<file path="config.mk">
export PLATFORM = ihp-sg13g2
export DESIGN_NAME = horner_ctrl
export DESIGN_NICKNAME = d
export VERILOG_FILES = /design/src/rtl/horner_ctrl.sv
export SDC_FILE = /design/constraint.sdc
export NUM_CORES = 1
export LEC_CHECK = 0
export ABC_AREA = 1
export BUFFER_PORTS_ARGS = -buffer_cell sg13g2_buf_2
export CELL_PAD_IN_SITES_DETAIL_PLACEMENT = 0
export CELL_PAD_IN_SITES_GLOBAL_PLACEMENT = 1
export CORE_UTILIZATION = 42
export DETAILED_ROUTE_END_ITERATION = 10
export PLACE_DENSITY_LB_ADDON = 0.1
export SYNTH_ARGS = -nofsm -noshare
export SYNTH_HDL_FRONTEND = slang
export SYNTH_SLANG_ARGS = --single-unit
</file>
<file path="constraint.sdc">
create_clock -name clk -period 2.9 [get_ports clk]
set_input_delay 0.87 -clock clk [delete_from_list [all_inputs] [get_ports clk]]
set_output_delay 0.87 -clock clk [all_outputs]
set_load 0.05 [all_outputs]
</file>
<file path="src/rtl/horner_ctrl.sv">
// rtl/horner_ctrl.sv - Horner-scheme polynomial evaluator with a coefficient bank
//
// Evaluates p(x) = sum coef[i] * x^i for i = 0..degree using Horner's rule.
// The multiplier is external and combinational: this block presents the
// operands on mul_x / mul_coeff and captures mul_out one cycle later.
// All arithmetic wraps modulo 2^W.
//
// Ports
//   clk          system clock, all state updates on the rising edge
//   rst_n        asynchronous active-low reset
//   coeff_we     coefficient write strobe (honoured only in IDLE without start)
//   coeff_addr   coefficient index; index i holds the coefficient of x^i
//   coeff_wdata  coefficient write data
//   start        evaluation request, sampled only in IDLE
//   degree       polynomial degree, latched on an accepted start
//   x            evaluation point, latched on an accepted start
//   mul_x        multiplier operand, the latched x (registered)
//   mul_coeff    multiplier operand, the accumulator (registered)
//   mul_out      product from the external multiplier, same cycle
//   busy         high whenever the FSM is not IDLE
//   done         one-cycle completion pulse
//   result       registered polynomial value, held until the next completion
//   wr_drop      one-cycle pulse flagging a rejected coefficient write

module horner_ctrl #(
  parameter int N_COEF = 8,
  parameter int W      = 32
) (
  input  logic         clk,
  input  logic         rst_n,
  input  logic         coeff_we,
  input  logic [2:0]   coeff_addr,
  input  logic [W-1:0] coeff_wdata,
  input  logic         start,
  input  logic [2:0]   degree,
  input  logic [W-1:0] x,
  output logic [W-1:0] mul_x,
  output logic [W-1:0] mul_coeff,
  input  logic [W-1:0] mul_out,
  output logic         busy,
  output logic         done,
  output logic [W-1:0] result,
  output logic         wr_drop
);

  localparam logic [1:0] ST_IDLE = 2'd0;
  localparam logic [1:0] ST_MUL  = 2'd1;
  localparam logic [1:0] ST_ACC  = 2'd2;

  logic [1:0]   state;
  logic [W-1:0] x_r;
  logic [W-1:0] acc;
  logic [W-1:0] prod;
  logic [W-1:0] result_r;
  logic [2:0]   idx;
  logic         done_r;
  logic         wr_drop_r;
  logic [W-1:0] coef [N_COEF];

  logic         addr_ok;
  logic         accept;
  logic         wr_ok;
  logic         wr_rej;
  logic [2:0]   idx_m1;
  logic [W-1:0] acc_next;

  assign busy      = (state != ST_IDLE);
  assign accept    = (state == ST_IDLE) && start;

  // Out-of-range addresses vanish silently: neither written nor flagged.
  assign addr_ok   = (int'({29'd0, coeff_addr}) < N_COEF);

  // A write collides with an evaluation either while one is running or in
  // the very cycle one is accepted; in both cases the bank must stay frozen
  // so the running evaluation sees a consistent coefficient set.
  assign wr_ok     = coeff_we && addr_ok && !busy && !start;
  assign wr_rej    = coeff_we && addr_ok && (busy || start);

  assign idx_m1    = idx - 3'd1;
  // When idx==1 this is prod + coef[0], i.e. the final polynomial value.
  assign acc_next  = prod + coef[idx_m1];

  assign mul_x     = x_r;
  assign mul_coeff = acc;
  assign done      = done_r;
  assign result    = result_r;
  assign wr_drop   = wr_drop_r;

  always_ff @(posedge clk or negedge rst_n) begin
    if (!rst_n) begin
      state     <= ST_IDLE;
      x_r       <= '0;
      acc       <= '0;
      prod      <= '0;
      result_r  <= '0;
      idx       <= '0;
      done_r    <= 1'b0;
      wr_drop_r <= 1'b0;
      for (int i = 0; i < N_COEF; i++) begin
        coef[i] <= '0;
      end
    end else begin
      done_r    <= 1'b0;
      wr_drop_r <= wr_rej;

      if (wr_ok) begin
        coef[coeff_addr] <= coeff_wdata;
      end

      case (state)
        ST_IDLE: begin
          if (accept) begin
            x_r <= x;
            idx <= degree;
            acc <= coef[degree];
            if (degree == 3'd0) begin
              // Constant polynomial: no multiply needed, finish immediately.
              result_r <= coef[0];
              done_r   <= 1'b1;
            end else begin
              state <= ST_MUL;
            end
          end
        end

        ST_MUL: begin
          prod  <= mul_out;
          state <= ST_ACC;
        end

        ST_ACC: begin
          acc <= acc_next;
          idx <= idx_m1;
          if (idx == 3'd1) begin
            result_r <= acc_next;
            done_r   <= 1'b1;
            state    <= ST_IDLE;
          end else begin
            state <= ST_MUL;
          end
        end

        default: state <= ST_IDLE;
      endcase
    end
  end

endmodule

</file>
**Yosys cells after proc, flatten, opt, wreduce, memory -nomap -nowiden**

Index checks and enable logic that the tools add are counted.

- Add/subtract/negate cells: 2
- Muxes and demuxes: 25
- Reduce and logical (&&, ||, !) cells: 16
- Bitwise operators: 3
- Order comparisons: 4
- Equality and inequality tests: 7

Operators by type and width:

| operator | number |
|---|---|
| 2-to-1 mux 32 bit | 9 |
| bitwise mux 256 bit | 1 |
| binary-select mux 32 bit (select 3 bit) | 2 |
| one-hot mux 32 bit (2 select lines) | 2 |
| demux 32 bit (select 3 bit) | 1 |
| adder 32 bit | 1 |
| >= comparator 4 bit, second input constant | 3 |
| inverter 3 -> 4 bit | 3 |
| inequality test 2 bit, second input constant | 3 |
| one-hot mux 2 bit (3 select lines) | 1 |
| one-hot mux 3 bit (2 select lines) | 1 |
| AND reduction 2 bit | 3 |
| logical AND 1 bit | 5 |
| < comparator 4 x 1 -> 1 bit, second input constant | 1 |
| 2-to-1 mux 1 bit | 4 |
| 2-to-1 mux 2 bit | 2 |
| AND reduction 4 bit | 1 |
| nonzero test 2 bit | 2 |
| == test 3 x 1 -> 1 bit, second input constant | 1 |
| zero test 3 bit | 1 |
| 2-to-1 mux 3 bit | 1 |
| subtractor 3 x 1 -> 3 bit, second input constant | 1 |
| == test 2 x 1 -> 1 bit, second input constant | 1 |
| == test 2 bit, second input constant | 1 |
| other kinds (5) | 6 |

- Output and inout port bits: 99
- Flip-flop bits (word level): 391
- Input bits: 106

**Depth between registers and ports, before layout**

Gate-level depths: netlist of run 1.

- Word-level depth: 8
- Gate-level depth with buffers: 42

**Worst setup path after synthesis of run 1**

OpenSTA, ideal clock, no wires.

- Path kind: flip-flop to flip-flop
- Start: reg idx[1]
- End: reg acc[27] (netlist: mul_coeff[27])
- Data arrival time: 2.744 ns
- Stages on the path, launching flop included: 39
- Path buffers: 3
- Period minus slack after synthesis: 2.868 ns
- Setup slack: 0.032 ns
- Required time: 2.776 ns
- Cells stage by stage: dfrbpq_1 -> buf_16 -> nor2_2 -> xnor2_1 -> buf_8 -> inv_8 -> nand2_2 -> nand3_1 -> buf_4 -> o21ai_1 -> nand2_2 -> nand3_1 -> nand3_1 -> nand2_2 -> nand3_1 -> nand2_2 -> nand3_1 -> nand2_2 -> [3 not listed] -> nand2_2 -> o21ai_1 -> or2_1 -> nand3_1 -> nand2_2 -> o21ai_1 -> nand2_2 -> nand2_2 -> nand2_2 -> nand2_2 -> nand2_2 -> nand2_2 -> nand2_2 -> nand2_2 -> nand2_2 -> nand2b_2 -> nand3_1 -> a21oi_1

- Word-level cells in the longest chain between the ends: 7

Ends and longest elaborated chain:

| element | line | source |
|---|---|---|
| start, declared | 55 | `logic [2:0] idx;` |
| start signal, assigned | 114 | `idx <= degree;` |
| start signal, assigned | 133 | `idx <= idx_m1;` |
| subtractor 3 x 1 -> 3 bit | 79 | `assign idx_m1 = idx - 3'd1;` |
| inverter 3 -> 4 bit (not written as such) | 81 | `assign acc_next = prod + coef[idx_m1];` |
| binary-select mux 32 bit (select 3 bit) | 81 |  |
| 2-to-1 mux 32 bit (not written as such) (2 in series) | 81 |  |
| adder 32 bit | 81 |  |
| one-hot mux 32 bit (2 select lines) | 110 | `case (state)` |
| end signal, assigned | 115 | `acc <= coef[degree];` |
| end signal, assigned | 132 | `acc <= acc_next;` |
| end, declared | 52 | `logic [W-1:0] acc;` |

No other way between the ends. The select of a mux whose other input is x is not followed.
A chain may end at the register's enable or synchronous reset.

**Worst setup path after layout of run 1**

- Start: reg idx[0]
- End: reg result_r[27] (netlist: result[27])

- Word-level cells in the longest chain between the ends: 8
- Elaborated cells on any way between the ends: 11
- Those cells by class: add/sub: 2; eq/ne: 2; mux: 5; bitwise: 1; reduce/logical: 1

Ends and longest elaborated chain:

| element | line | source |
|---|---|---|
| subtractor 3 x 1 -> 3 bit | 79 |  |
| inverter 3 -> 4 bit (not written as such) | 81 |  |
| binary-select mux 32 bit (select 3 bit) | 81 |  |
| 2-to-1 mux 32 bit (not written as such) (2 in series) | 81 |  |
| adder 32 bit | 81 |  |
| 2-to-1 mux 32 bit | 134 | `if (idx == 3'd1) begin` |
| one-hot mux 32 bit (2 select lines) | 110 |  |
| end signal, assigned | 118 | `result_r <= coef[0];` |
| end signal, assigned | 135 | `result_r <= acc_next;` |
| end, declared | 54 | `logic [W-1:0] result_r;` |

Parallel ways exist; a longest one is shown, timed or not. The select of a mux whose other input is x is not followed.

==> flow_metrics.env, run 1 <==
export IMPL_grt_max_degree=9
export IMPL_numCtsBuffers=58
export IMPL_cp_data_required_time_ns=3.06
export IMPL_synth_mux_area_fraction_pct=1.79
export IMPL_synth_area_leader_cell="dfrbpq_1"
export IMPL_drtPass1Iterations=5
export IMPL_die_w_um=329
export IMPL_cp_end_kind="flop"
export IMPL_r2r_cells=36
export IMPL_ys_seq_elements=391
export IMPL_syn_inst=2396
export IMPL_nFillCells=5005
export IMPL_cts_tree="built"
export IMPL_fin_crit_ns=3.13
export IMPL_final_cells=3038
export IMPL_p_per_area_mw_per_mm2=625
export IMPL_crit_top_cell="nand2_2"
export IMPL_synth_comb_area_leader="compound AO/OA/AOI/OAI gates"
export IMPL_timing_rr_start="idx[0]$_DFFE_PN0P_"
export IMPL_path_class="flop to flop"
export IMPL_overflow=0
export IMPL_grt_pass1_wl_um=140000
export IMPL_setup_ws_ns=-0.231
export IMPL_antenna_left=0
export IMPL_antenna_found_initial=0
export IMPL_dr_first_iter_drc_count=992
export IMPL_status="complete, but fails checks"
export IMPL_synth_top_cell_area_share_pct=52.6
export IMPL_syn_to_final_growth_pct=21.5
export IMPL_track_usage_pct=11.1
export IMPL_finalCritPeriodShare_pct=108
export IMPL_max_cap_viol_count=0
export IMPL_num_rows=77
export IMPL_clockPowerShare_pct=17.8
export IMPL_hold_end="result[1]$_DFFE_PN0P_"
export IMPL_cts_path_max_buffers=3
export IMPL_netSwitchingPower_w=0.00948
export IMPL_setup_viol=14
export IMPL_setup_tns_ns=-1.95
export IMPL_synth_cell_type_count=32
export IMPL_relSlewSlack_pct=84.4
export IMPL_worstPathArrival_ns=3.29
export IMPL_core_sq_mm=0.0855
export IMPL_hpwlAfterDp_um=73000
export IMPL_final_net_count=3138
export IMPL_placed_cells=2913
export IMPL_synthXorXnorAreaFrac_pct=0.319
export IMPL_syn_nets=2502
export IMPL_h_tree_depth=3
export IMPL_ys_top_cells_by_count="o21ai_1, nand2_1, dfrbpq_1"
export IMPL_start_kind="flop"
export IMPL_clkTransAtPathRegs_ns=0.03
export IMPL_drc=0
export IMPL_yosys_top_cells_area="dfrbpq_1, o21ai_1, nand2_1"
export IMPL_clkLatencyLatePin_ns=0.29
export IMPL_drt_total_wl_um=93200
export IMPL_r2r_end="result[27]$_DFFE_PN0P_"
export IMPL_intPower_w=0.0182
export IMPL_min_path_type="flop to flop"
export IMPL_slew_violations=0
export IMPL_cts_root_buf="buf_16"
export IMPL_multiInputGateArea_sq_mm=0.0147
export IMPL_gp_congestion=0.479
export IMPL_hold_depth=2
export IMPL_switching_share_pct=34.3
export IMPL_vias=19200
export IMPL_drive_gt1_share_pct=13.5
export IMPL_ir_drop_v=0.0180
export IMPL_p_leak_nw=2820
export IMPL_initial_core_util_pct=42.6
export IMPL_port_buffers=204
export IMPL_worst_path_max_fanout=8
export IMPL_pwr_share_comb_pct=39.3
export IMPL_cts_sinks=391
export IMPL_die_y_um=329
export IMPL_avgSynthCellArea_sq_um=15.2
export IMPL_worst_path_max_delay_cell="dfrbpq_2"
export IMPL_yosys_area_share_simple_pct=15.7
export IMPL_io_pins=205
export IMPL_hold_viol=0
export IMPL_routed_via_density=6.33
export IMPL_pwr_share_seq_pct=43.0
export IMPL_die_area_sq_mm=0.109
export IMPL_post_place_ws_ns=-0.311
export IMPL_finalPower_w=0.0277
export IMPL_critPathMaxStageDelay_ns=0.24
export IMPL_yosysWarningCount=1
export IMPL_fin_skew_ns=0.00537
export IMPL_grt_pass1_vias=19300
export IMPL_syn_area_sq_mm=0.0364
export IMPL_drv_fanout=0
export IMPL_synthMostInstantiatedCell="o21ai_1"
export IMPL_worstHoldStart="result[1]$_DFFE_PN0P_"
export IMPL_reg2reg_setup_slack_ns=-0.23
export IMPL_tapCellCount=0
export IMPL_tightest_slew_ns=0.390
export IMPL_synthFlopType="dfrbpq_1"
export IMPL_regArea_sq_mm=0.0192
export IMPL_synth_compound_area_share_pct=22.4
export IMPL_grt_setup_unrepaired="true"
export IMPL_wl_per_cell_um=30.7
export IMPL_yosysSeqAreaShare_pct=52.6
export IMPL_clock_fmax_mhz=319
export IMPL_antenna_cells=0
export IMPL_violations="setup timing"
==> power by group through the flow <==
stage / logic (W) / clock network, W / registers (W)
final: 0.0109 / 0.00492 / 0.0119
after global placement: 0.0101 / 0 / 0.0119
after detailed placement: 0.0102 / 0 / 0.0119
after CTS: 0.0109 / 0.00495 / 0.0119
after floorplan: 0.00551 / 0 / 0.0127
after global routing: 0.0121 / 0.00515 / 0.0121
==> registers in the layout, indices dropped and copies added (netlist names), 2 cells and up <==
register   count
coef         256
mul_x         32
result        32
idx            3
state          2
mul_coeff     32
prod          32
==> cell type report <==
type                    instances  share of cell area, %
clock inverters                 1                 0.0123
repair buffers                753                   14.1
flip-flops and latches        391                   43.3
clock buffers                  65                   6.66
multi-input cells            1609                   33.2
inverters                     219                   2.76
==> per-layer routing <==
layer / wire length, um / GRT usage [%] / up-vias / part of all wire [%]
Metal2: 46800 / 25.7 / 8989 / 50
Metal4: 2750 / 0.0743 / 8 / 3.0
Metal3: 43600 / 19.0 / 454 / 47
Metal5: 51 / 0 / - / 0.055
Metal1: - / - / 9779 / -
==> what timing repair did <==
action,4_1_cts,5_1_grt
gates resized for setup,14,34
setup endpoints to repair,22,35
setup buffers,100,12
pin swaps,8,19
hold buffers,0,0
==> per-stage QoR <==
stage,util (%),area [sq um],hold slack [ns]
global placement,47.6,40700,0.287
detailed placement,47.6,40700,0.288
CTS,51.9,44400,0.296
finish,51.8,44200,0.296
floorplan,-,36400,0.276
global route,51.8,44200,0.311
==> cell families (layout without fill, tap and decap cells) <==
group | after synthesis | count (layout)
AO/OA/AOI/OAI | 845 | 845
XOR/XNOR | 8 | 8
buffers and inverters | 396 | 1038
flip-flops | 391 | 391
multiplexers | 36 | 36
AND/OR/NAND/NOR | 720 | 720
==> how the worst max path moves through the flow <==
stage / slack [ns] / startpoint / to
detailed placement: -0.31 / idx[1]$_DFFE_PN0P_ / result[27]$_DFFE_PN0P_
finish: -0.23 / idx[0]$_DFFE_PN0P_ / result[27]$_DFFE_PN0P_
CTS: -0.21 / idx[0]$_DFFE_PN0P_ / result[27]$_DFFE_PN0P_
global route: -0.55 / idx[0]$_DFFE_PN0P_ / result[27]$_DFFE_PN0P_
global placement: -0.18 / idx[0]$_DFFE_PN0P_ / mul_coeff[27]$_DFFE_PN0P_
floorplan: 0.03 / idx[1]$_DFFE_PN0P_ / mul_coeff[27]$_DFFE_PN0P_
==> critical path: cells and delay by family (launching register included) <==
family | cells | cell delay (ns)
xor+xnor | 1 | 0.14
simple gates | 29 | 1.95
flops | 1 | 0.24
compound gates | 4 | 0.51
buf+inv | 2 | 0.16
==> cells in the final DEF (no fill, tap or decap) <==
cell / n
a21o_1: 1
a21oi_1: 213
a21oi_2: 6
a221oi_1: 32
a22oi_1: 170
and2_1: 3
and3_1: 1
buf_1: 472
buf_16: 65
buf_2: 258
buf_4: 10
buf_8: 13
dfrbpq_1: 388
dfrbpq_2: 3
inv_1: 215
inv_2: 2
inv_4: 2
inv_8: 1
mux2_1: 36
nand2_1: 391
nand2_2: 40
nand2b_1: 11
nand2b_2: 2
nand3_1: 101
nand3b_1: 4
nand4_1: 1
nor2_1: 110
nor2_2: 8
nor2b_1: 45
nor3_1: 1
nor4_1: 1
o21ai_1: 423
or2_1: 1
xnor2_1: 8
No activity file was read; power rests on OpenSTA's default activity.
==> run 2, diff against run 1 <==
--- a/config.mk
+++ b/config.mk
@@ -12,6 +12,9 @@
 export CORE_UTILIZATION = 42
 export DETAILED_ROUTE_END_ITERATION = 10
 export PLACE_DENSITY_LB_ADDON = 0.1
+export SKIP_CTS_REPAIR_TIMING = 1
+export SKIP_LAST_GASP = 1
+export SLEW_MARGIN = 25
 export SYNTH_ARGS = -nofsm -noshare
 export SYNTH_HDL_FRONTEND = slang
 export SYNTH_SLANG_ARGS = --single-unit
==> run 2 against run 1 <==
  * The flow still finishes with violations (setup timing)
  * Total power is 1.5% lower
  * Critical path depth is 3 higher
  * Clock-buffer cell count stayed put
  * Critical path type unchanged
  * Highest routed layer unchanged
==> flow_metrics.env, run 2 (synthesized netlist as in run 1, its figures left out) <==
export IMPL_core_sq_mm=0.0855
export IMPL_die_y_um=329
export IMPL_cts_tree="built"
export IMPL_num_rows=77
export IMPL_antenna_cells=0
export IMPL_initial_core_util_pct=42.6
export IMPL_overflow=0
export IMPL_tapCellCount=0
export IMPL_grt_setup_unrepaired="true"
export IMPL_final_common_cell="buf_1"
export IMPL_cp_buffers_inverters=2
export IMPL_crit_top_cell="nand2_2"
export IMPL_critPathMaxStageDelay_ns=0.24
export IMPL_antenna_found_initial=0
export IMPL_switching_share_pct=34.1
export IMPL_worst_path_max_fanout=8
export IMPL_finalPower_w=0.0272
export IMPL_timing_rr_start="idx[0]$_DFFE_PN0P_"
export IMPL_cts_sinks=391
export IMPL_p_leak_nw=2840
export IMPL_clkTransAtPathRegs_ns=0.03
export IMPL_layout_common_cells="buf_1, o21ai_1, nand2_1, dfrbpq_1, buf_2"
export IMPL_hold_viol=0
export IMPL_r2r_cells=39
export IMPL_drc=0
export IMPL_final_net_count=3091
export IMPL_track_usage_pct=10.8
export IMPL_grt_max_degree=9
export IMPL_cp_data_required_time_ns=3.06
export IMPL_largest_register_ffs=256
export IMPL_relSlewSlack_pct=83.6
export IMPL_antenna_left=0
export IMPL_cp_end_kind="flop"
export IMPL_tightest_slew_ns=0.412
export IMPL_drt_total_wl_um=92200
export IMPL_cts_path_max_buffers=3
export IMPL_start_kind="flop"
export IMPL_drtPass1Iterations=5
export IMPL_clock_fmax_mhz=326
export IMPL_worst_path_max_delay_cell="dfrbpq_2"
export IMPL_drive_gt1_share_pct=13.2
export IMPL_grt_pass1_wl_um=137000
export IMPL_port_buffers=204
export IMPL_largest_register="coef"
export IMPL_fin_hold_ws_ns=0.296
export IMPL_die_w_um=329
export IMPL_pwr_share_comb_pct=38.3
export IMPL_gp_congestion=0.479
export IMPL_dr_first_iter_drc_count=1026
export IMPL_die_area_sq_mm=0.109
export IMPL_drv_fanout=0
export IMPL_p_per_area_mw_per_mm2=621
export IMPL_fin_crit_ns=3.07
export IMPL_fin_skew_ns=0.00538
export IMPL_path_delay_family="simple AND/OR/NAND/NOR gates"
export IMPL_grt_pass1_vias=18900
export IMPL_finalCritPeriodShare_pct=106
export IMPL_vias=19100
export IMPL_final_cells=2991
export IMPL_netSwitchingPower_w=0.00928
export IMPL_worstHoldStart="result[20]$_DFFE_PN0P_"
export IMPL_numCtsBuffers=58
export IMPL_hpwlAfterDp_um=73000
export IMPL_placed_cells=2913
export IMPL_clockPowerShare_pct=18.1
export IMPL_pwr_share_seq_pct=43.6
export IMPL_h_tree_depth=3
export IMPL_io_pins=205
export IMPL_r2r_end="mul_coeff[31]$_DFFE_PN0P_"
export IMPL_clkLatencyLatePin_ns=0.29
export IMPL_hold_depth=2
export IMPL_wl_per_cell_um=30.8
export IMPL_hold_end="result[20]$_DFFE_PN0P_"
export IMPL_path_class="flop to flop"
export IMPL_max_cap_viol_count=0
export IMPL_slew_violations=0
export IMPL_intPower_w=0.0180
export IMPL_status="complete, but fails checks"
export IMPL_setup_viol=12
export IMPL_violations="setup timing"
export IMPL_min_path_type="flop to flop"
export IMPL_ir_drop_v=0.0160
export IMPL_routed_via_density=6.38
export IMPL_reg2reg_setup_slack_ns=-0.17
export IMPL_syn_to_final_growth_pct=20.5
export IMPL_setup_ws_ns=-0.167
export IMPL_worstPathArrival_ns=3.23
export IMPL_cts_root_buf="buf_16"
## run 2: cell count changes in the layout (fill, tap and decap cells not counted), sizes merged
cell  change
buf      -47
## run 2: routing by layer
layer / GRT usage, % / vias to the layer above / routed length, um / part of all wire [%]
Metal1: - / 9690 / - / -
Metal2: 24.9 / 8961 / 46100 / 50
Metal3: 18.9 / 427 / 43400 / 47
Metal4: 0 / 19 / 2540 / 2.8
Metal5: 0 / - / 121 / 0.13
## run 2: stage by stage
| step | setup slack (ns) | util, % | setup TNS [ns] | area [sq um] |
|---|---|---|---|---|
| 6_report | -0.167 | 51.3 | -1.46 | 43900 |
| 3_5_place_dp | -0.311 | 47.6 | -3.74 | 40700 |
| 2_1_floorplan | 0.0322 | - | 0 | 36400 |
| 3_3_place_gp | -0.180 | 47.6 | -1.45 | 40700 |
| 5_1_grt | -0.508 | 51.3 | -6.98 | 43900 |
| 4_1_cts | -0.338 | 51.1 | -4.33 | 43700 |
## run 2: area by class of cell
class / count / area [sq um]
Clock buffer: 65 / 2950
Clock inverter: 1 / 5.44
Fill cell: 4998 / 41600
Inverter: 219 / 1220
Multi-Input combinational cell: 1609 / 14700
Sequential cell: 391 / 19200
Timing Repair Buffer: 706 / 5890
## run 2: worst max path at each step
stage | end | start | cells past startpoint
after floorplan | mul_coeff[27]$_DFFE_PN0P_ | idx[1]$_DFFE_PN0P_ | 38
after global placement | mul_coeff[27]$_DFFE_PN0P_ | idx[0]$_DFFE_PN0P_ | 33
after detailed placement | result[27]$_DFFE_PN0P_ | idx[1]$_DFFE_PN0P_ | 34
after CTS | result[27]$_DFFE_PN0P_ | idx[0]$_DFFE_PN0P_ | 33
after global routing | result[27]$_DFFE_PN0P_ | idx[0]$_DFFE_PN0P_ | 36
final | mul_coeff[31]$_DFFE_PN0P_ | idx[0]$_DFFE_PN0P_ | 39
## run 2: power groups by stage
stage	clock network (W)	registers (W)	logic, W
3_3_place_gp	0	0.0119	0.0101
5_1_grt	0.00515	0.0121	0.0116
3_5_place_dp	0	0.0119	0.0102
2_1_floorplan	0	0.0127	0.00551
6_report	0.00492	0.0119	0.0104
4_1_cts	0.00495	0.0119	0.0103
## run 2: worst register-to-register path, delay by kind of cell, from the launching register on
family / cells / stage delay (ns)
xor gates and xnor gates: 1 / 0.13
AOI/OAI and AO/OA: 2 / 0.23
DFF: 1 / 0.24
and+or+nand+nor: 34 / 2.20
buffers and inverters: 2 / 0.15
